This run uses the IHP SG13G2 PDK with a modified .lib file. The gates' delay, capacitance and power values were changed, so the results differ from those of the original IHP SG13G2. The other PDK files (.lef, .gds, wire RC) are unchanged.

[src/rtl/fetch_prefetch_queue_if.sv]
// Signal bundle tying the prefetch queue to the instruction memory, the execute redirect path and decode.
// The master modport is the prefetch queue's view; the slave modport is the surrounding pipeline's view.
interface fetch_prefetch_queue_if #(
    parameter int ADDR_WIDTH  = 32,
    parameter int INSTR_WIDTH = 32
);
    logic                   redirect_valid;
    logic [ADDR_WIDTH-1:0]  redirect_target;
    logic                   imem_req_valid;
    logic                   imem_req_ready;
    logic [ADDR_WIDTH-1:0]  imem_req_addr;
    logic                   imem_resp_valid;
    logic [INSTR_WIDTH-1:0] imem_resp_data;
    logic                   out_valid;
    logic                   out_ready;
    logic [INSTR_WIDTH-1:0] out_instr;
    logic [ADDR_WIDTH-1:0]  out_pc;
    logic                   busy;

    modport master (
        input  redirect_valid, redirect_target, imem_req_ready,
               imem_resp_valid, imem_resp_data, out_ready,
        output imem_req_valid, imem_req_addr, out_valid, out_instr, out_pc, busy
    );

    modport slave (
        output redirect_valid, redirect_target, imem_req_ready,
               imem_resp_valid, imem_resp_data, out_ready,
        input  imem_req_valid, imem_req_addr, out_valid, out_instr, out_pc, busy
    );
endinterface

[src/rtl/fetch_prefetch_queue.sv]
// Prefetching fetch stage: owns the PC, keeps up to MAX_OUTSTANDING requests in flight to instruction
// memory and buffers in-order {pc, instr} results in a DEPTH-entry FIFO for decode.
module fetch_prefetch_queue_chk #(
    parameter int OUT_W = 2
) (
    input logic             clk,
    input logic             reset,
    input logic             imem_resp_valid,
    input logic [OUT_W-1:0] outstanding
);
    // A response with nothing outstanding means memory and fetch disagree about request history.
    a_resp_has_request: assert property (@(posedge clk) disable iff (reset)
        !(imem_resp_valid && (outstanding == '0)));
endmodule

module fetch_prefetch_queue #(
    parameter int                    ADDR_WIDTH      = 32,
    parameter int                    INSTR_WIDTH     = 32,
    parameter int                    DEPTH           = 4,
    parameter int                    MAX_OUTSTANDING = 2,
    parameter logic [ADDR_WIDTH-1:0] RESET_PC        = {ADDR_WIDTH{1'b0}}
) (
    input logic                    clk,
    input logic                    reset,
    fetch_prefetch_queue_if.master bus
);
    localparam int PTR_W = $clog2(DEPTH);
    localparam int CNT_W = $clog2(DEPTH + 1);
    localparam int OUT_W = $clog2(MAX_OUTSTANDING + 1);
    localparam int SUM_W = CNT_W + 1;
    localparam logic [ADDR_WIDTH-1:0] PC_STEP    = ADDR_WIDTH'(32'd4);
    localparam logic [ADDR_WIDTH-1:0] ALIGN_MASK = {{(ADDR_WIDTH-2){1'b1}}, 2'b00};
    localparam logic [PTR_W-1:0]      PTR_ONE    = PTR_W'(1'b1);

    logic [ADDR_WIDTH-1:0]  fetch_pc_r, fetch_pc_nx_s;
    logic [ADDR_WIDTH-1:0]  resp_pc_r, resp_pc_nx_s;
    logic [CNT_W-1:0]       q_count_r, q_count_nx_s;
    logic [OUT_W-1:0]       outstanding_r, outstanding_nx_s;
    logic [OUT_W-1:0]       drop_cnt_r, drop_cnt_nx_s;
    logic [PTR_W-1:0]       head_r, head_nx_s;
    logic [PTR_W-1:0]       tail_r, tail_nx_s;
    logic                   started_r;
    logic [ADDR_WIDTH-1:0]  pc_mem_r    [DEPTH];
    logic [INSTR_WIDTH-1:0] instr_mem_r [DEPTH];

    logic                  credit_s;
    logic                  req_valid_s;
    logic                  issue_s;
    logic                  resp_s;
    logic                  push_s;
    logic                  pop_s;
    logic                  out_valid_s;
    logic [ADDR_WIDTH-1:0] target_s;

    // Requests still in flight reserve FIFO space, stale ones included, so a response always has a slot.
    assign credit_s    = (SUM_W'(q_count_r) + SUM_W'(outstanding_r)) < SUM_W'(DEPTH);
    assign req_valid_s = !reset && started_r && !bus.redirect_valid
                         && (outstanding_r < OUT_W'(MAX_OUTSTANDING)) && credit_s;
    assign issue_s     = req_valid_s && bus.imem_req_ready;
    assign resp_s      = bus.imem_resp_valid && (outstanding_r != '0);
    assign push_s      = resp_s && (drop_cnt_r == '0) && !bus.redirect_valid;
    assign out_valid_s = !reset && (q_count_r != '0);
    assign pop_s       = out_valid_s && bus.out_ready && !bus.redirect_valid;
    assign target_s    = bus.redirect_target & ALIGN_MASK;

    // Next-state for PCs, pointers and counters; a redirect flushes and turns in-flight work into drops.
    always_comb begin
        fetch_pc_nx_s    = fetch_pc_r;
        resp_pc_nx_s     = resp_pc_r;
        q_count_nx_s     = q_count_r;
        outstanding_nx_s = outstanding_r;
        drop_cnt_nx_s    = drop_cnt_r;
        head_nx_s        = head_r;
        tail_nx_s        = tail_r;
        if (bus.redirect_valid) begin
            fetch_pc_nx_s    = target_s;
            resp_pc_nx_s     = target_s;
            q_count_nx_s     = '0;
            head_nx_s        = '0;
            tail_nx_s        = '0;
            outstanding_nx_s = outstanding_r - OUT_W'(resp_s);
            drop_cnt_nx_s    = outstanding_r - OUT_W'(resp_s);
        end else begin
            if (issue_s) begin
                fetch_pc_nx_s = fetch_pc_r + PC_STEP;
            end else begin
                fetch_pc_nx_s = fetch_pc_r;
            end
            // Kept responses are sequential from the last redirect, so their PC is just a running count.
            if (push_s) begin
                resp_pc_nx_s = resp_pc_r + PC_STEP;
                tail_nx_s    = tail_r + PTR_ONE;
            end else begin
                resp_pc_nx_s = resp_pc_r;
                tail_nx_s    = tail_r;
            end
            if (pop_s) begin
                head_nx_s = head_r + PTR_ONE;
            end else begin
                head_nx_s = head_r;
            end
            if (resp_s && (drop_cnt_r != '0)) begin
                drop_cnt_nx_s = drop_cnt_r - OUT_W'(1'b1);
            end else begin
                drop_cnt_nx_s = drop_cnt_r;
            end
            q_count_nx_s     = q_count_r + CNT_W'(push_s) - CNT_W'(pop_s);
            outstanding_nx_s = outstanding_r + OUT_W'(issue_s) - OUT_W'(resp_s);
        end
    end

    // Control state register; started_r holds issue off for one cycle after reset.
    always_ff @(posedge clk) begin
        if (reset) begin
            fetch_pc_r    <= RESET_PC;
            resp_pc_r     <= RESET_PC;
            q_count_r     <= '0;
            outstanding_r <= '0;
            drop_cnt_r    <= '0;
            head_r        <= '0;
            tail_r        <= '0;
            started_r     <= 1'b0;
        end else begin
            fetch_pc_r    <= fetch_pc_nx_s;
            resp_pc_r     <= resp_pc_nx_s;
            q_count_r     <= q_count_nx_s;
            outstanding_r <= outstanding_nx_s;
            drop_cnt_r    <= drop_cnt_nx_s;
            head_r        <= head_nx_s;
            tail_r        <= tail_nx_s;
            started_r     <= 1'b1;
        end
    end

    // FIFO payload storage; contents are only meaningful between head and tail.
    always_ff @(posedge clk) begin
        if (push_s) begin
            pc_mem_r[tail_r]    <= resp_pc_r;
            instr_mem_r[tail_r] <= bus.imem_resp_data;
        end
    end

    assign bus.imem_req_valid = req_valid_s;
    assign bus.imem_req_addr  = fetch_pc_r;
    assign bus.out_valid      = out_valid_s;
    assign bus.out_instr      = instr_mem_r[head_r];
    assign bus.out_pc         = pc_mem_r[head_r];
    assign bus.busy           = !reset && ((outstanding_r != '0) || (drop_cnt_r != '0));

    fetch_prefetch_queue_chk #(.OUT_W(OUT_W)) u_chk (
        .clk             (clk),
        .reset           (reset),
        .imem_resp_valid (bus.imem_resp_valid),
        .outstanding     (outstanding_r)
    );
endmodule

[src/flat_wrapper.sv]
// flat-port wrapper written by rule: the top's interface ports become plain ports
module fetch_prefetch_queue_flat 
#(
    parameter int                    ADDR_WIDTH      = 32,
    parameter int                    INSTR_WIDTH     = 32,
    parameter int                    DEPTH           = 4,
    parameter int                    MAX_OUTSTANDING = 2,
    parameter logic [ADDR_WIDTH-1:0] RESET_PC        = {ADDR_WIDTH{1'b0}}
)
  (clk, reset, bus_redirect_valid, bus_redirect_target, bus_imem_req_ready, bus_imem_resp_valid, bus_imem_resp_data, bus_out_ready, bus_imem_req_valid, bus_imem_req_addr, bus_out_valid, bus_out_instr, bus_out_pc, bus_busy);
  fetch_prefetch_queue_if #(.ADDR_WIDTH(ADDR_WIDTH), .INSTR_WIDTH(INSTR_WIDTH)) bus_i ();
  input logic clk;
  input logic reset;
  input wire logic [$bits(bus_i.redirect_valid)-1:0] bus_redirect_valid;
  input wire logic [$bits(bus_i.redirect_target)-1:0] bus_redirect_target;
  input wire logic [$bits(bus_i.imem_req_ready)-1:0] bus_imem_req_ready;
  input wire logic [$bits(bus_i.imem_resp_valid)-1:0] bus_imem_resp_valid;
  input wire logic [$bits(bus_i.imem_resp_data)-1:0] bus_imem_resp_data;
  input wire logic [$bits(bus_i.out_ready)-1:0] bus_out_ready;
  output wire logic [$bits(bus_i.imem_req_valid)-1:0] bus_imem_req_valid;
  output wire logic [$bits(bus_i.imem_req_addr)-1:0] bus_imem_req_addr;
  output wire logic [$bits(bus_i.out_valid)-1:0] bus_out_valid;
  output wire logic [$bits(bus_i.out_instr)-1:0] bus_out_instr;
  output wire logic [$bits(bus_i.out_pc)-1:0] bus_out_pc;
  output wire logic [$bits(bus_i.busy)-1:0] bus_busy;
  assign bus_i.redirect_valid = bus_redirect_valid;
  assign bus_i.redirect_target = bus_redirect_target;
  assign bus_i.imem_req_ready = bus_imem_req_ready;
  assign bus_i.imem_resp_valid = bus_imem_resp_valid;
  assign bus_i.imem_resp_data = bus_imem_resp_data;
  assign bus_i.out_ready = bus_out_ready;
  assign bus_imem_req_valid = bus_i.imem_req_valid;
  assign bus_imem_req_addr = bus_i.imem_req_addr;
  assign bus_out_valid = bus_i.out_valid;
  assign bus_out_instr = bus_i.out_instr;
  assign bus_out_pc = bus_i.out_pc;
  assign bus_busy = bus_i.busy;
  fetch_prefetch_queue #(.ADDR_WIDTH(ADDR_WIDTH), .INSTR_WIDTH(INSTR_WIDTH), .DEPTH(DEPTH), .MAX_OUTSTANDING(MAX_OUTSTANDING), .RESET_PC(RESET_PC)) u_core (.clk(clk), .reset(reset), .bus(bus_i));
endmodule
[config.mk]
export PLATFORM = ihp-sg13g2
export DESIGN_NAME = fetch_prefetch_queue_flat
export DESIGN_NICKNAME = d
export VERILOG_FILES = /design/src/rtl/fetch_prefetch_queue_if.sv /design/src/rtl/fetch_prefetch_queue.sv /design/src/flat_wrapper.sv
export SDC_FILE = /design/constraint.sdc
export NUM_CORES = 1
export LEC_CHECK = 0
export ABC_CLOCK_PERIOD_IN_PS = 1500
export BUFFER_PORTS_ARGS = -buffer_cell sg13g2_buf_1
export CAP_MARGIN = 10
export CORE_MARGIN = 25
export CORE_UTILIZATION = 58
export DETAILED_ROUTE_END_ITERATION = 7
export LIB_FILES = /design/modified/sg13g2_stdcell_typ_1p20V_25C.lib
export PLACE_DENSITY = 0.8
export REMOVE_ABC_BUFFERS = 1
export SYNTH_ARGS = -nofsm -noshare
export SYNTH_HDL_FRONTEND = slang
export SYNTH_SLANG_ARGS = --single-unit
[constraint.sdc]
create_clock -name clk -period 1.5 [get_ports clk]
set_input_delay 0.15 -clock clk [delete_from_list [all_inputs] [get_ports clk]]
set_output_delay 0.15 -clock clk [all_outputs]
set_load 0.01 [all_outputs]
[ihp-sg13g2_excerpts/config.mk]
# Excerpt of ihp-sg13g2/config.mk
# The design's config.mk overrides what is set with ?=.
export DONT_USE_CELLS += \
sg13g2_lgcp_1 \
sg13g2_sighold \
sg13g2_slgcp_1 \
sg13g2_dfrbp_2
export IO_PLACER_V ?= Metal2
export IO_PLACER_H ?= Metal3
export MIN_ROUTING_LAYER    ?= Metal2
export MAX_ROUTING_LAYER    ?= Metal5
[ihp-sg13g2_excerpts/tech.lef]
# Excerpt of ihp-sg13g2/lef/sg13g2_tech.lef
LAYER Metal2
  TYPE ROUTING ;
  DIRECTION VERTICAL ;
  PITCH 0.48 ;
  WIDTH 0.20 ;
END Metal2
LAYER Metal3
  TYPE ROUTING ;
  DIRECTION HORIZONTAL ;
  PITCH 0.42 ;
  WIDTH 0.20 ;
END Metal3
LAYER Metal4
  TYPE ROUTING ;
  DIRECTION VERTICAL ;
  PITCH 0.48 ;
  WIDTH 0.20 ;
END Metal4
LAYER Metal5
  TYPE ROUTING ;
  DIRECTION HORIZONTAL ;
  PITCH 0.42 ;
  WIDTH 0.20 ;
END Metal5
# Excerpt of ihp-sg13g2/lef/sg13g2_stdcell.lef
SITE CoreSite
  CLASS CORE ;
  SIZE 0.48 BY 3.78 ;
END CoreSite
[ihp-sg13g2_excerpts/setRC.tcl]
# Excerpt of ihp-sg13g2/setRC.tcl
# Resistance in kohm and capacitance in pF, per um of wire. Final timing uses extracted values instead.
set_layer_rc -layer Metal2 -resistance 2.53519E-03 -capacitance 1.69121E-04
set_layer_rc -layer Metal3 -resistance 1.54329E-03 -capacitance 1.82832E-04
set_layer_rc -layer Metal4 -resistance 6.31424E-04 -capacitance 1.66454E-04
set_layer_rc -layer Metal5 -resistance 6.84051E-04 -capacitance 8.57431E-05
set_wire_rc -signal -resistance 2.07259E-03 -capacitance 1.73072E-04
set_wire_rc -clock -resistance 2.48603E-03 -capacitance 1.44812E-04
[ihp-sg13g2_excerpts/modified/cells.lib]
/* modified .lib (not the original values) */
/* Excerpt of the modified library that the flow read. Cells: for some kinds of gate, the type with
   the most instances after synthesis (run 1). It also covers part of the worst setup path after
   layout (run 1). Delay tables are given for some arcs of that path, cut to the rows and columns
   near its slews and loads. Where several tables fit an arc's edges, the slowest sets its delay;
   tables that set no delay on this path are left out. The other tables are samples, cut to their
   first index points. Everything else is left out. */
/* /design/modified/sg13g2_stdcell_typ_1p20V_25C.lib (modified) */
library (sg13g2_stdcell_typ_1p20V_25C) {
  delay_model : table_lookup;
  capacitive_load_unit (1,pf);
  leakage_power_unit : "1pW";
  time_unit : "1ns";
  voltage_unit : "1V";
  input_threshold_pct_fall : 50;
  input_threshold_pct_rise : 50;
  nom_voltage : 1.2;
  output_threshold_pct_fall : 50;
  output_threshold_pct_rise : 50;
  slew_lower_threshold_pct_fall : 20;
  slew_lower_threshold_pct_rise : 20;
  slew_upper_threshold_pct_fall : 80;
  slew_upper_threshold_pct_rise : 80;
  power_lut_template (POWER_7x7ds1) {
    variable_1 : input_transition_time;
    variable_2 : total_output_net_capacitance;
  }
  lu_table_template (TIMING_DELAY_7x7ds1) {
    variable_1 : input_net_transition;
    variable_2 : total_output_net_capacitance;
  }
  power_lut_template (passive_POWER_7x1ds1) {
    variable_1 : input_transition_time;
  }
  cell (sg13g2_a21oi_1) {
    area : 9.072;
    cell_leakage_power : 66.3967;
    pin (Y) {
      direction : "output";
      function : "!((A1*A2)+B1)";
      timing () {
        related_pin : "A1";
        timing_sense : negative_unate;
        timing_type : combinational;
        cell_rise (TIMING_DELAY_7x7ds1) {
          index_1 ("0.0186, 0.0966, 0.174");
          index_2 ("0.001, 0.0234");
          values ( \
            "0.0403428, 0.153685", \
            "0.0624771, 0.181599", \
            "0.0745935, 0.205069" \
          );
        }
      }
      internal_power () {
        related_pin : "B1";
        rise_power (POWER_7x7ds1) {
          index_1 ("0.0186, 0.0966, 0.174");
          index_2 ("0.001, 0.0234");
          values ( \
            "0.00189611, 0.00227442", \
            "0.00184585, 0.00206401", \
            "0.00197606, 0.00199928" \
          );
        }
      }
    }
    pin (A1) {
      direction : "input";
      capacitance : 0.00337559;
    }
    pin (A2) {
      direction : "input";
      capacitance : 0.00341543;
    }
    pin (B1) {
      direction : "input";
      capacitance : 0.00322368;
    }
  }
  cell (sg13g2_and2_1) {
    area : 9.072;
    cell_leakage_power : 90.8226;
    pin (X) {
      direction : "output";
      function : "(A*B)";
      timing () {
        related_pin : "A";
        timing_sense : positive_unate;
        timing_type : combinational;
        cell_rise (TIMING_DELAY_7x7ds1) {
          index_1 ("0.0186, 0.0966");
          index_2 ("0.001, 0.0234");
          values ( \
            "0.0364636, 0.0742951", \
            "0.054168, 0.0925348" \
          );
        }
      }
    }
    pin (A) {
      direction : "input";
      capacitance : 0.00272054;
    }
    pin (B) {
      direction : "input";
      capacitance : 0.00271365;
    }
  }
  cell (sg13g2_buf_2) {
    area : 9.072;
    cell_leakage_power : 127.081;
    pin (X) {
      direction : "output";
      function : "A";
    }
    pin (A) {
      direction : "input";
      capacitance : 0.00311692;
    }
  }
  cell (sg13g2_buf_4) {
    area : 14.5152;
    pin (X) {
      direction : "output";
      function : "A";
      timing () {
        related_pin : "A";
        timing_sense : positive_unate;
        timing_type : combinational;
        cell_rise (TIMING_DELAY_7x7ds1) {
          index_1 ("0.0186, 0.0966");
          index_2 ("0.001, 0.0936, 0.156");
          values ( \
            "0.0552729, 0.114248, 0.148585", \
            "0.0877984, 0.147696, 0.181855" \
          );
        }
      }
    }
    pin (A) {
      direction : "input";
      capacitance : 0.00440556;
    }
  }
  cell (sg13g2_dfrbpq_1) {
    area : 48.9888;
    cell_leakage_power : 306.31;
    pin (Q) {
      direction : "output";
      function : "IQ";
      timing () {
        related_pin : "CLK";
        timing_sense : non_unate;
        timing_type : rising_edge;
        cell_rise (TIMING_DELAY_7x7ds1) {
          index_1 ("0.0186, 0.0966");
          index_2 ("0.0234, 0.039");
          values ( \
            "0.152874, 0.182762", \
            "0.179194, 0.209162" \
          );
        }
      }
    }
    pin (CLK) {
      direction : "input";
      capacitance : 0.00299125;
      internal_power () {
        rise_power (passive_POWER_7x1ds1) {
          index_1 ("0.0186, 0.0966");
          values ( \
            "0.00706995, 0.00682272" \
          );
        }
      }
    }
    pin (D) {
      direction : "input";
      capacitance : 0.00153319;
    }
    pin (RESET_B) {
      direction : "input";
      capacitance : 0.00549359;
    }
    ff (IQ,IQN) {
      clear : "RESET_B'";
      clocked_on : "CLK";
      next_state : "D";
    }
  }
  cell (sg13g2_inv_1) {
    area : 5.4432;
    cell_leakage_power : 32.7617;
    pin (Y) {
      direction : "output";
      function : "!(A)";
      timing () {
        related_pin : "A";
        timing_sense : negative_unate;
        timing_type : combinational;
        cell_rise (TIMING_DELAY_7x7ds1) {
          index_1 ("0.0186, 0.0966, 0.174");
          index_2 ("0.001, 0.0234, 0.039");
          values ( \
            "0.0193308, 0.0798031, 0.120449", \
            "0.0374434, 0.119736, 0.162001", \
            "0.0464917, 0.151368, 0.198563" \
          );
        }
      }
    }
    pin (A) {
      direction : "input";
      capacitance : 0.00384238;
    }
  }
  cell (sg13g2_mux2_1) {
    area : 18.144;
    cell_leakage_power : 209.388;
    pin (X) {
      direction : "output";
      function : "(!S*A0)+(S*A1)";
      timing () {
        related_pin : "S";
        timing_sense : negative_unate;
        timing_type : combinational;
        when : "(A0 * !A1)";
        cell_fall (TIMING_DELAY_7x7ds1) {
          index_1 ("0.0966, 0.174");
          index_2 ("0.001, 0.0234");
          values ( \
            "0.165112, 0.228477", \
            "0.185535, 0.248787" \
          );
        }
      }
      internal_power () {
        related_pin : "S";
        rise_power (POWER_7x7ds1) {
          index_1 ("0.0186, 0.0966, 0.174");
          index_2 ("0.001, 0.0234, 0.039");
          values ( \
            "0.00744295, 0.00775504, 0.00777759", \
            "0.00736805, 0.00766432, 0.00771221", \
            "0.00734247, 0.00758068, 0.00763119" \
          );
        }
      }
    }
    pin (A0) {
      direction : "input";
      capacitance : 0.00369813;
    }
    pin (A1) {
      direction : "input";
      capacitance : 0.00383653;
    }
    pin (S) {
      direction : "input";
      capacitance : 0.00671691;
    }
  }
  cell (sg13g2_nand4_1) {
    area : 10.8864;
    cell_leakage_power : 83.3303;
    pin (Y) {
      direction : "output";
      function : "!(A*B*C*D)";
      timing () {
        related_pin : "A";
        timing_sense : negative_unate;
        timing_type : combinational;
        cell_rise (TIMING_DELAY_7x7ds1) {
          index_1 ("0.0186, 0.0966, 0.174");
          index_2 ("0.001, 0.0234");
          values ( \
            "0.0212584, 0.0707869", \
            "0.0409697, 0.104518", \
            "0.0507558, 0.131418" \
          );
        }
      }
    }
    pin (A) {
      direction : "input";
      capacitance : 0.00396202;
    }
    pin (B) {
      direction : "input";
      capacitance : 0.00415427;
    }
    pin (C) {
      direction : "input";
      capacitance : 0.00418012;
    }
    pin (D) {
      direction : "input";
      capacitance : 0.00413909;
    }
  }
  cell (sg13g2_nor2_1) {
    area : 7.2576;
    cell_leakage_power : 80.4358;
    pin (Y) {
      direction : "output";
      function : "!(A+B)";
    }
    pin (A) {
      direction : "input";
      capacitance : 0.00364882;
    }
    pin (B) {
      direction : "input";
      capacitance : 0.00350287;
    }
  }
  cell (sg13g2_nor3_1) {
    area : 9.072;
    pin (Y) {
      direction : "output";
      function : "!(A+B+C)";
      timing () {
        related_pin : "C";
        timing_sense : negative_unate;
        timing_type : combinational;
        cell_rise (TIMING_DELAY_7x7ds1) {
          index_1 ("0.0186, 0.0966, 0.174");
          index_2 ("0.001, 0.0234");
          values ( \
            "0.0566191, 0.26358", \
            "0.0823258, 0.29388", \
            "0.0992896, 0.325116" \
          );
        }
      }
    }
    pin (A) {
      direction : "input";
      capacitance : 0.00361318;
    }
    pin (B) {
      direction : "input";
      capacitance : 0.00362671;
    }
    pin (C) {
      direction : "input";
      capacitance : 0.00347851;
    }
  }
  cell (sg13g2_o21ai_1) {
    area : 9.072;
    cell_leakage_power : 96.2464;
    pin (Y) {
      direction : "output";
      function : "!((A1+A2)*B1)";
      timing () {
        related_pin : "A2";
        timing_sense : negative_unate;
        timing_type : combinational;
        cell_fall (TIMING_DELAY_7x7ds1) {
          index_1 ("0.0186, 0.0966, 0.174");
          index_2 ("0.001, 0.0234");
          values ( \
            "0.0365698, 0.124316", \
            "0.058186, 0.156929", \
            "0.0700023, 0.183816" \
          );
        }
      }
    }
    pin (A1) {
      direction : "input";
      capacitance : 0.00367499;
    }
    pin (A2) {
      direction : "input";
      capacitance : 0.00364125;
    }
    pin (B1) {
      direction : "input";
      capacitance : 0.0034985;
    }
  }
  cell (sg13g2_or2_1) {
    area : 9.072;
    cell_leakage_power : 78.1286;
    pin (X) {
      direction : "output";
      function : "(A+B)";
      timing () {
        related_pin : "A";
        timing_sense : positive_unate;
        timing_type : combinational;
        cell_fall (TIMING_DELAY_7x7ds1) {
          index_1 ("0.0966, 0.174, 0.3294");
          index_2 ("0.0234, 0.039, 0.0648");
          values ( \
            "0.153798, 0.183367, 0.230834", \
            "0.171993, 0.20179, 0.249368", \
            "0.199182, 0.229425, 0.277248" \
          );
        }
      }
    }
    pin (A) {
      direction : "input";
      capacitance : 0.00237;
    }
    pin (B) {
      direction : "input";
      capacitance : 0.00220524;
    }
  }
  cell (sg13g2_tiehi) {
    area : 7.2576;
    cell_leakage_power : 34.259;
    pin (L_HI) {
      direction : "output";
      function : "1";
    }
  }
  cell (sg13g2_xor2_1) {
    area : 14.5152;
    cell_leakage_power : 129.372;
    pin (X) {
      direction : "output";
      function : "(A^B)";
      timing () {
        related_pin : "A";
        timing_sense : non_unate;
        timing_type : combinational;
        cell_rise (TIMING_DELAY_7x7ds1) {
          index_1 ("0.0186, 0.0966");
          index_2 ("0.001, 0.0234");
          values ( \
            "0.0458064, 0.14872", \
            "0.0681249, 0.174538" \
          );
        }
      }
    }
    pin (A) {
      direction : "input";
      capacitance : 0.00574527;
    }
    pin (B) {
      direction : "input";
      capacitance : 0.00513561;
    }
  }
}
(results with the modified .lib)
# == The excerpt's cells in the synthesized netlist (run 1) ==
# synth_cells_by_type
cell_type,count,area_um2
dfrbpq_1,322,15774.4
mux2_1,252,4572.3
a21oi_1,63,571.5
buf_2,54,489.9
o21ai_1,38,344.7
xor2_1,30,435.5
nand4_1,30,326.6
nor2_1,30,217.7
nor3_1,19,172.4
and2_1,15,136.1
inv_1,14,76.2
or2_1,7,63.5
buf_4,1,14.5
tiehi,1,7.3
other types (18),241,4165.7
all cells,1117,27368.3

# == Cell delays on the worst setup path of the routed design (run 1) ==
# Loads are pin plus wire capacitance. Wire resistance can move a delay away from a plain table lookup.
# layout_path_start
path_kind,flip-flop to flip-flop
launch_clk_at_ns,0.2523
# layout_path_arcs
cell_type,arc,edge_in_out,input_wire_delay_ns,input_slew_ns,load_pF,cell_delay_ns,t_out_ns
dfrbpq_1,CLK to Q,rise to rise,0.0000,0.0204,0.0354,0.1763,0.4286
o21ai_1,A2 to Y,rise to fall,0.0002,0.1027,0.0187,0.1378,0.5666
or2_1,A to X,fall to fall,0.0003,0.1188,0.0271,0.1656,0.7325
nor3_1,C to Y,fall to rise,0.0006,0.0790,0.0096,0.1571,0.8902
buf_2,A to X,rise to rise,0.0001,0.1620,0.0558,0.1548,1.0451
buf_4,A to X,rise to rise,0.0006,0.0945,0.0494,0.1178,1.1635
buf_2,A to X,rise to rise,0.0010,0.0511,0.0790,0.1445,1.3090
mux2_1,S to X,rise to fall,0.0031,0.1302,0.0044,0.1837,1.4957
# layout_path_end
t_arrival_ns,1.4958
required_ns,1.6636
slack_ns,0.1678

(results with the modified .lib)
==> results of run 1 <==
how the worst max path moves through the flow:
| stage | to | slack (ps) | depth (start not counted) |
|---|---|---|---|
| after floorplan | u_core.instr_mem_r[1][0] | -3630 | 4 |
| after global placement | u_core.instr_mem_r[1][30] | 180 | 7 |
| after detailed placement | u_core.instr_mem_r[0][20] | 150 | 8 |
| after CTS | bus_out_pc[7] | 160 | 4 |
| after global routing | u_core.instr_mem_r[0][15] | 20 | 7 |
| final | u_core.instr_mem_r[0][31] | 170 | 7 |
sequential cells by signal (all words and copies together) (netlist names), named ones only:
| register | cells |
|---|---|
| u_core.head_r | 2 |
| u_core.bus.imem_req_addr | 30 |
| u_core.instr_mem_r | 128 |
| u_core.pc_mem_r | 120 |
| u_core.drop_cnt_r | 2 |
| u_core.tail_r | 2 |
| u_core.resp_pc_r | 30 |
| u_core.q_count_r | 3 |
| u_core.outstanding_r | 2 |
| u_core.started_r | 1 |
layout make-up:
cell class                 count  share of cell area
sequential                   322               0.469
multi-input combinational    671               0.315
inverter                      14             0.00226
tie                          326              0.0703
timing repair buffer         288              0.0708
clock buffer                  58              0.0724
power by group through the flow:
stage / Combinational, uW / Sequential, uW / Clock (uW)
2_1_floorplan: 560 / 7920 / 0
3_3_place_gp: 894 / 7960 / 0
3_5_place_dp: 910 / 7970 / 0
4_1_cts: 918 / 7930 / 6540
5_1_grt: 1020 / 7960 / 6860
6_report: 916 / 7930 / 6470
layer usage:
| metal | vias up | GRT usage |
|---|---|---|
| Metal1 | 5184 | - |
| Metal2 | 4497 | 0.231 |
| Metal5 | - | 0 |
| Metal3 | 148 | 0.143 |
| Metal4 | 2 | 0.0000595 |
cells by family (layout without fill, tap and decap cells):
group / after synthesis / in the layout
xor+xnor: 44 / 44
buf+inv: 122 / 360
other cells: 2 / 326
mux: 314 / 314
flops: 322 / 322
compound gates: 118 / 118
simple gates: 195 / 195
through the flow:
stage               instance area (um^2)  hold WS [ps]  total power, uW  setup WS [ps]  instances
floorplan                          28800           189             8480          -3630       1333
global route                       33600          57.6            15800           22.3       1679
detailed placement                 31200           243             8880            149       1621
finish                             33600          87.3            15300            168       1679
global placement                   31200           235             8860            177       1621
CTS                                33600          59.8            15400            162       1679
critical path, delay by kind of cell, from the launching register on:
kind            cells  cell delay [ps]
compound gates      1              140
buf+inv             3              410
flops               1              180
mux                 1              180
simple gates        2              330
cell usage in the layout, fill, tap and decap left out, types with 20 or more instances in the layout:
cell type / n
dfrbpq_1: 322
tiehi: 322
mux2_1: 252
buf_1: 236
a21oi_1: 63
mux4_1: 62
buf_16: 49
o21ai_1: 38
buf_2: 34
nor2_1: 30
nand4_1: 30
xor2_1: 30
nand3_1: 26
buf_8: 20
==> run_results.csv, run 1 <==
group,metric,value,unit
outcome,outcome,"completed",
floorplan,die-area,71400,um^2
route,wl_metal3,22200,um
clock_tree,path_clk_slew,20,ps
route,wl_per_cell,30.1,um
finish,diodes,0,
synthesis,synth-seq-area-share,0.576,
critical_path,r2r.worst_path.cells,7,
synthesis,synth-seq-cells,322,
synthesis,ys_types,32,
power,p_sw_frac,0.228,
synthesis,synth.most_common_cell,"dfrbpq_1",
clock_tree,cts-hold-fix-buffers,0,
floorplan,fp-row-count,57,
route,metal2_length,27600,um
grt,grt_max_degree,9,
sta,clock_skew,9.15,ps
synthesis,synthXorXnorAreaFrac,0.0233,
sta,slew-limit-headroom,0.852,
finish,utilization,0.721,
route,via_count,9831,
grt,grt_pass1_vias,10500,
synthesis,synth_compound_area_frac,0.0412,
sta,setup_viol,0,
hold_path,hp-class,"input port to register",
synthesis,syn_avg_cell_area,24.5,um^2
sta,fanout_violations,0,
critical_path,cp-startpoint,"u_core.outstanding_r[1]",
clock_tree,cts_tree,"built",
placement,post-dp-hpwl,39200,um
critical_path,rr_startpoint,"u_core.outstanding_r[1]",
finish,syn2layout_area_growth,22.9,%
synthesis,netlist_area,27400,um^2
sta,hold_viol,0,
floorplan,core_area,46600,um^2
route,maxUsedRoutingLayer,"Metal5",
sta,fin_crit,1330,ps
synthesis,synth_area_leaders,"dfrbpq_1 58%, mux2_1 17%, mux4_1 8.6%",
hold_path,worstHoldStart,"bus_redirect_target[21]",
sta,rsz0062_at_grt,"no",
sta,slew_violations,0,
floorplan,die_y,267,um
critical_path,crit_type,"register to register",
placement,port_buffers,162,
route,remaining_drc_errors,0,
grt,grt-ovfl-total,0,
sta,finalCritPeriodShare,0.888,
route,postRouteAntennaNets,0,
critical_path,crit_fanout,8,
synthesis,synth_ff_type,"dfrbpq_1",
finish,nets,1743,
clock_tree,cts_resized,0,
critical_path,cp_slowest_cell,"dfrbpq_1",
critical_path,critPathLaunchType,"register",
power,power.share.clock,0.423,
clock_tree,postCtsSetupRepairBufs,0,
power,intPower,11800,uW
finish,regArea,15800,um^2
clock_tree,cts_buffer_depth,3,
clock_tree,cts.sinks,322,
synthesis,synthCells,1117,
synthesis,synth_comb_area_leader,"multiplexers",
clock_tree,h-tree-depth,3,
sta,worst_pin_slew,370,ps
floorplan,ios,169,
critical_path,path_common_cell,"buf_2",
critical_path,crit_path_end_kind,"register",
synthesis,synth_top_cell_by_area,"dfrbpq_1",
floorplan,initial_core_util,0.587,
sta,fin_tns_setup,0,ps
floorplan,nWellTaps,0,
critical_path,crit_path_max_incr_delay,180,ps
route,wl,50600,um
finish,multi_input_area,10600,um^2
route,via_per_inst,5.86,
power,powerDensity,455,nW/um^2
grt,grt_pass1_wl,77200,um
synthesis,ys_warn_count,1,
flow_run,maxCapViolations,0,
floorplan,die_w,267,um
route,wl_metal4,856,um
synthesis,synth.top_cell.area_share,0.576,
power,ir_drop,6840,uV
power,p_seq_frac,0.518,
placement,place.gp.congestion,0.514,
power,power.switching,3490,uW
finish,fill_cells,1876,
clock_tree,cts_buffers,50,
route,drt_iter0_markers,438,
clock_tree,insertion_delay,250,ps
grt,antenna_found_initial,0,
hold_path,hold_end,"u_core.resp_pc_r[21]",
synthesis,synthTopCellsByCount,"322 x dfrbpq_1, 252 x mux2_1, 63 x a21oi_1, 62 x mux4_1, 54 x buf_2",
route,first_pass_iters,5,
power,combPwrFrac,0.060,
power,p_leak,0.660,uW
critical_path,cp.arrival,1500,ps
critical_path,reg2reg_slack,170,ps
finish,final_layout_size_suffix_gt1_frac,0.0685,
hold_path,whs_path_depth,3,
grt,grt.total_usage,0.0914,
critical_path,r2r-end,"u_core.instr_mem_r[0][31]",
sta,fmax,751,MHz
critical_path,cp.required,1660,ps
clock_tree,root_buffer,"buf_8",
synthesis,synth.mux.area_fraction,0.253,
synthesis,synthSimpleGateAreaFrac,0.0699,
critical_path,worstPathCellList,"o21ai_1, or2_1, nor3_1, buf_2, buf_4, buf_2, mux2_1",
No activity file was read; power rests on OpenSTA's default activity.
==> inputs of run 2 (changes only) <==
==> constraint.sdc (replaced) <==
create_clock -name clk -period 1.5 [get_ports clk]
set_input_delay 0.15 -clock clk [delete_from_list [all_inputs] [get_ports clk]]
set_output_delay 0.15 -clock clk [all_outputs]
set_load 0.05 [all_outputs]
(results with the modified .lib)
==> run 2 against run 1 <==
Routed wire length increased by 0.58%. Clock skew decreased by 2.0 ps. Register-to-register slack got worse by 60 ps. First-iteration DRC count increased by 35%. Final cell count decreased by 0.12%. Combinational power increased by 66%. Fmax decreased by 4.4%. Non-clock buffer count decreased by 2. Largest cell class unchanged. Core utilization increased by 2.0 points. Via count increased by 0.49%.
==> run_results.csv, run 2 (same netlist as run 1, synthesis figures left out) <==
group,metric,value,unit
outcome,outcome,"completed",
grt,grt.total_usage,0.0928,
critical_path,cp.arrival,1560,ps
clock_tree,path_clk_slew,20,ps
finish,regMostFlops,"u_core.instr_mem_r",
floorplan,die_w,267,um
sta,rsz0062_at_grt,"no",
sta,fmax,718,MHz
sta,hold_viol,0,
critical_path,critPathLaunchType,"register",
sta,fin_crit,1390,ps
finish,utilization,0.741,
route,first_pass_iters,4,
floorplan,core_area,46600,um^2
clock_tree,h-tree-depth,3,
route,postRouteAntennaNets,0,
floorplan,die_y,267,um
clock_tree,root_buffer,"buf_8",
critical_path,cp_slowest_cell,"nor3_1",
critical_path,crit_path_max_incr_delay,240,ps
clock_tree,postCtsSetupRepairBufs,0,
critical_path,crit_path_end_kind,"register",
clock_tree,cts.sinks,322,
grt,grt_pass1_vias,10700,
critical_path,worstPathCellList,"o21ai_1, or2_1, nor3_1, buf_1, buf_1, mux2_1",
critical_path,rr_startpoint,"u_core.outstanding_r[0]",
grt,grt_pass1_wl,78300,um
grt,grt_max_degree,9,
finish,diodes,0,
sta,fin_tns_setup,0,ps
clock_tree,cts_resized,0,
power,p_leak,0.651,uW
power,total_power,16000,uW
placement,dp.cells,1619,
floorplan,die-area,71400,um^2
sta,slew_violations,0,
critical_path,crit_type,"register to register",
finish,syn2layout_area_growth,26.3,%
finish,largest_reg_flops,128,
hold_path,worstHoldStart,"bus_redirect_target[22]",
floorplan,initial_core_util,0.587,
placement,place.gp.congestion,0.513,
clock_tree,cts-hold-fix-buffers,0,
flow_run,maxCapViolations,0,
hold_path,hp-class,"input port to register",
floorplan,nWellTaps,0,
finish,final_layout_size_suffix_gt1_frac,0.0960,
route,wl,50900,um
power,ir_drop,5730,uV
finish,fill_cells,1817,
critical_path,path_common_cell,"buf_1",
finish,final_cell_mix,"322 x dfrbpq_1, 322 x tiehi, 252 x mux2_1",
clock_tree,cts_tree,"built",
clock_tree,cts_buffer_depth,3,
floorplan,fp-row-count,57,
sta,slew-limit-headroom,0.835,
placement,port_buffers,162,
route,wl_per_cell,30.4,um
finish,nets,1741,
placement,post-dp-hpwl,39800,um
critical_path,cp.required,1670,ps
floorplan,ios,169,
finish,reg_top3,"u_core.instr_mem_r: 128 flops, u_core.pc_mem_r: 120 flops",
finish,layout.cells.non_filler,1677,
route,drt_iter0_markers,593,
clock_tree,insertion_delay,250,ps
critical_path,crit_fanout,8,
sta,setup_viol,0,
power,powerDensity,462,nW/um^2
sta,fanout_violations,0,
route,via_per_inst,5.89,
sta,worst_pin_slew,413,ps
route,via_count,9879,
sta,clock_skew,7.11,ps
grt,grt-ovfl-total,0,
clock_tree,cts_buffers,50,
grt,antenna_found_initial,0,
critical_path,cp-startpoint,"u_core.outstanding_r[0]",
route,remaining_drc_errors,0,
sta,finalCritPeriodShare,0.929,
## run 2: cell count changes in the layout (fill, tap and decap cells not counted)
cell and delta:
buf_1 -48, buf_2 -12, buf_8 +58
## run 2: final timing paths
path / to / slack (ps) / depth (start not counted)
setup reg to reg: u_core.pc_mem_r[0][19] / 110 / 6
hold reg to reg: u_core.drop_cnt_r[0] / 240 / 2
hold / removal: u_core.resp_pc_r[22] / 90 / 3
setup / recovery: u_core.pc_mem_r[0][19] / 110 / 6
## run 2: worst max-delay path, delay by kind of cell, from the launching register on
family	cells	cell delay, ps
compound gates	1	180
buf+inv	2	340
flops	1	170
mux	1	210
simple gates	2	410
## run 2: where the power goes
| group | switching (uW) | internal (uW) |
|---|---|---|
| combinational | 975 | 543 |
| clock | 2790 | 3720 |
| sequential | 206 | 7720 |
| total | 3970 | 12000 |
## run 2: per-layer routing
layer / routed length (um) / track usage
Metal5: 7 / 0
Metal4: 1130 / 0.000655
Metal3: 22000 / 0.145
Metal2: 27800 / 0.234
## run 2: cell type report
class	count	area (um^2)	area share
clock buffers	58	2430	0.0705
inverters	14	76.2	0.00221
multi-input cells	671	10600	0.307
flip-flops and latches	322	15800	0.456
tie cells	326	2370	0.0685
repair buffers	286	3290	0.0953
## run 2: metrics by stage
stage,instance area [um^2],hold WS (ps),worst slack [ps]
after floorplan,28800,189,-3630
after global placement,32100,230,108
after detailed placement,32100,243,79.4
after CTS,34600,56.0,76.6
after global routing,34600,66.8,6.07
final,34600,90.8,107
==> inputs of run 3 (changes only) <==
ABC_AREA = 1   (was unset)
(results with the modified .lib)
==> run 3 against run 2 <==
Count of clock-buffer cells in the layout unchanged. Routed wire length is 14% higher. Sequential cell count is the same. Critical endpoint is now u_core.bus.imem_req_addr[31]. Setup slack got worse by 40 ps. Largest cell class unchanged. Sequential share of layout area is 1.0 points lower. Hold slack worse by 33 ps. Power is 5.5% higher. Critical path depth is 11 higher. Sequential power increased by 2%. Via count grew 38%. Area after synthesis up 1.1%. Final area increased by 2.4%.
==> run_results.csv, run 3 <==
group,metric,value,unit
outcome,outcome,"completed",
route,drt_iter0_markers,864,
critical_path,rr_startpoint,"u_core.bus.imem_req_addr[4]",
sta,setup_viol,0,
sta,fanout_violations,0,
floorplan,die_y,268,um
synthesis,synthCells,1743,
sta,finalCritPeriodShare,0.955,
clock_tree,path_clk_slew,20,ps
synthesis,synthTopCellsByCount,"434 x nand2_1, 322 x dfrbpq_1, 270 x o21ai_1, 206 x a21oi_1, 119 x buf_1",
critical_path,cp.arrival,1610,ps
synthesis,netlist_area,27700,um^2
finish,utilization,0.753,
floorplan,ios,169,
floorplan,fp-row-count,57,
placement,post-dp-hpwl,45300,um
sta,rsz0062_at_grt,"yes",
hold_path,hold_end,"u_core.bus.imem_req_addr[9]",
synthesis,synthSimpleGateAreaFrac,0.163,
critical_path,path_common_cell,"and3_2",
clock_tree,h-tree-depth,3,
critical_path,cp-startpoint,"u_core.bus.imem_req_addr[4]",
critical_path,crit_path_max_incr_delay,120,ps
flow_run,maxCapViolations,0,
sta,fin_crit,1430,ps
clock_tree,cts-hold-fix-buffers,0,
synthesis,synth_compound_area_frac,0.201,
critical_path,crit_path_end_kind,"register",
critical_path,crit_fanout,6,
synthesis,syn_avg_cell_area,15.9,um^2
floorplan,core_area,47000,um^2
sta,worst_pin_slew,338,ps
clock_tree,root_buffer,"buf_8",
sta,slew_violations,0,
grt,antenna_found_initial,0,
sta,fin_tns_setup,0,ps
finish,diodes,0,
critical_path,r2r-end,"u_core.bus.imem_req_addr[31]",
sta,clock_skew,10.8,ps
sta,slew-limit-headroom,0.865,
hold_path,whs_path_depth,3,
route,postRouteAntennaNets,0,
finish,largest_reg_flops,128,
floorplan,die-area,72100,um^2
finish,regMostFlops,"u_core.instr_mem_r",
route,wl_per_cell,24.5,um
synthesis,synth_ff_type,"dfrbpq_1",
route,first_pass_iters,5,
synthesis,synthXorXnorAreaFrac,0.00524,
grt,grt_pass1_vias,13600,
route,wl_metal4,2040,um
floorplan,nWellTaps,0,
critical_path,worstPathCellList,"and3_2, and3_2, and3_2, and3_2, and3_2, and3_2, and3_2, and3_2, and3_2, and3_2, and3_2, and3_2, and3_2, xnor2_1, nand2_1, nand2_1, and2_1",
finish,reg_top3,"u_core.instr_mem_r: 128 flops, u_core.pc_mem_r: 120 flops",
synthesis,ys_types,30,
synthesis,synth_area_leaders,"dfrbpq_1 57%, nand2_1 11%, o21ai_1 8.9%",
grt,grt.total_usage,0.103,
finish,fill_cells,2037,
synthesis,synth.top_cell.area_share,0.570,
placement,place.gp.congestion,0.545,
critical_path,critPathLaunchType,"register",
grt,grt-ovfl-total,0,
synthesis,synth_comb_area_leader,"compound AO/OA/AOI/OAI gates",
grt,grt_pass1_wl,90700,um
route,wl_metal3,25600,um
critical_path,cp_slowest_cell,"dfrbpq_1",
synthesis,synth_top_cell_by_area,"dfrbpq_1",
hold_path,worstHoldStart,"bus_redirect_target[9]",
synthesis,ys_warn_count,1,
critical_path,reg2reg_slack,70,ps
finish,syn2layout_area_growth,27.8,%
sta,hold_viol,0,
hold_path,hp-class,"input port to register",
floorplan,initial_core_util,0.589,
synthesis,synth-seq-cells,322,
route,metal2_length,30600,um
route,via_count,13700,
finish,final_layout_size_suffix_gt1_frac,0.0847,
finish,layout_commonest_cell,"nand2_1",
synthesis,synth.most_common_cell,"nand2_1",
route,wl,58300,um
grt,grt_max_degree,9,
route,remaining_drc_errors,0,
finish,nets,2438,
clock_tree,insertion_delay,260,ps
clock_tree,cts_buffer_depth,3,
synthesis,synth-seq-area-share,0.570,
clock_tree,cts_buffers,50,
power,ir_drop,11800,uV
sta,fmax,698,MHz
synthesis,synth.mux.area_fraction,0,
clock_tree,cts_tree,"built",
power,powerDensity,476,nW/um^2
floorplan,die_w,268,um
critical_path,cp.required,1670,ps
finish,final_cell_mix,"432 x nand2_1, 322 x tiehi, 320 x dfrbpq_1",
route,maxUsedRoutingLayer,"Metal5",
route,via_per_inst,5.76,
placement,port_buffers,162,
clock_tree,cts.sinks,322,
critical_path,crit_type,"register to register",
power,p_leak,0.607,uW
critical_path,r2r.worst_path.cells,17,
==> run 3: what timing repair did <==
action	4_1_cts	5_1_grt
endpoints found under the setup margin	0	29
setup buffers	0	9
gates resized for setup	0	13
==> run 3: cell type report <==
class                   count  area (um^2)  share of cell area
repair buffers            383         3980               0.113
inverters                 104          577              0.0163
flip-flops and latches    322        15800               0.446
multi-input cells        1181        10200               0.289
tie cells                 326         2370              0.0669
clock buffers              58         2430              0.0688
==> run 3: worst max path at each step <==
stage,to,slack [ps],cells after the start
floorplan,u_core.instr_mem_r[2][0],-2170,6
global placement,u_core.bus.imem_req_addr[31],80,17
detailed placement,u_core.bus.imem_req_addr[27],10,11
CTS,bus_out_instr[23],30,7
global route,u_core.resp_pc_r[23],-0.5,16
finish,u_core.bus.imem_req_addr[31],70,17
==> run 3: kinds of logic (layout without fill, tap and decap cells) <==
| family | Yosys count | in the layout |
|---|---|---|
| buffers and inverters | 238 | 545 |
| flip-flops | 322 | 322 |
| AND/OR/NAND/NOR | 582 | 582 |
| other | 2 | 326 |
| XOR/XNOR | 10 | 10 |
| AO/OA/AOI/OAI | 589 | 589 |
==> run 3: critical path, delay by kind of cell (launching register included) <==
kind                      cells  cell delay [ps]
DFF                           1              120
xor gates and xnor gates      1               70
and+or+nand+nor              16             1180
==> run 3: through the flow <==
stage	cells	cell area [um^2]	power, uW	setup WS [ps]	hold WS [ps]
floorplan	1933	28900	9320	-2170	189
global placement	2307	32800	10300	75.7	202
detailed placement	2307	32800	10300	13.8	206
CTS	2365	35300	16900	25.7	28.5
global route	2374	35400	17400	-0.488	35.6
finish	2374	35400	16800	66.8	58.2
==> run 3: report_power, final <==
part	internal, uW	switching [uW]
sequential	7840	216
combinational	747	1480
clock	3730	2830
==> run 3: per-layer routing <==
layer,GRT usage,up-vias
Metal3,0.164,408
Metal4,0.00119,2
Metal2,0.258,6187
Metal5,0,-
Metal1,-,7078
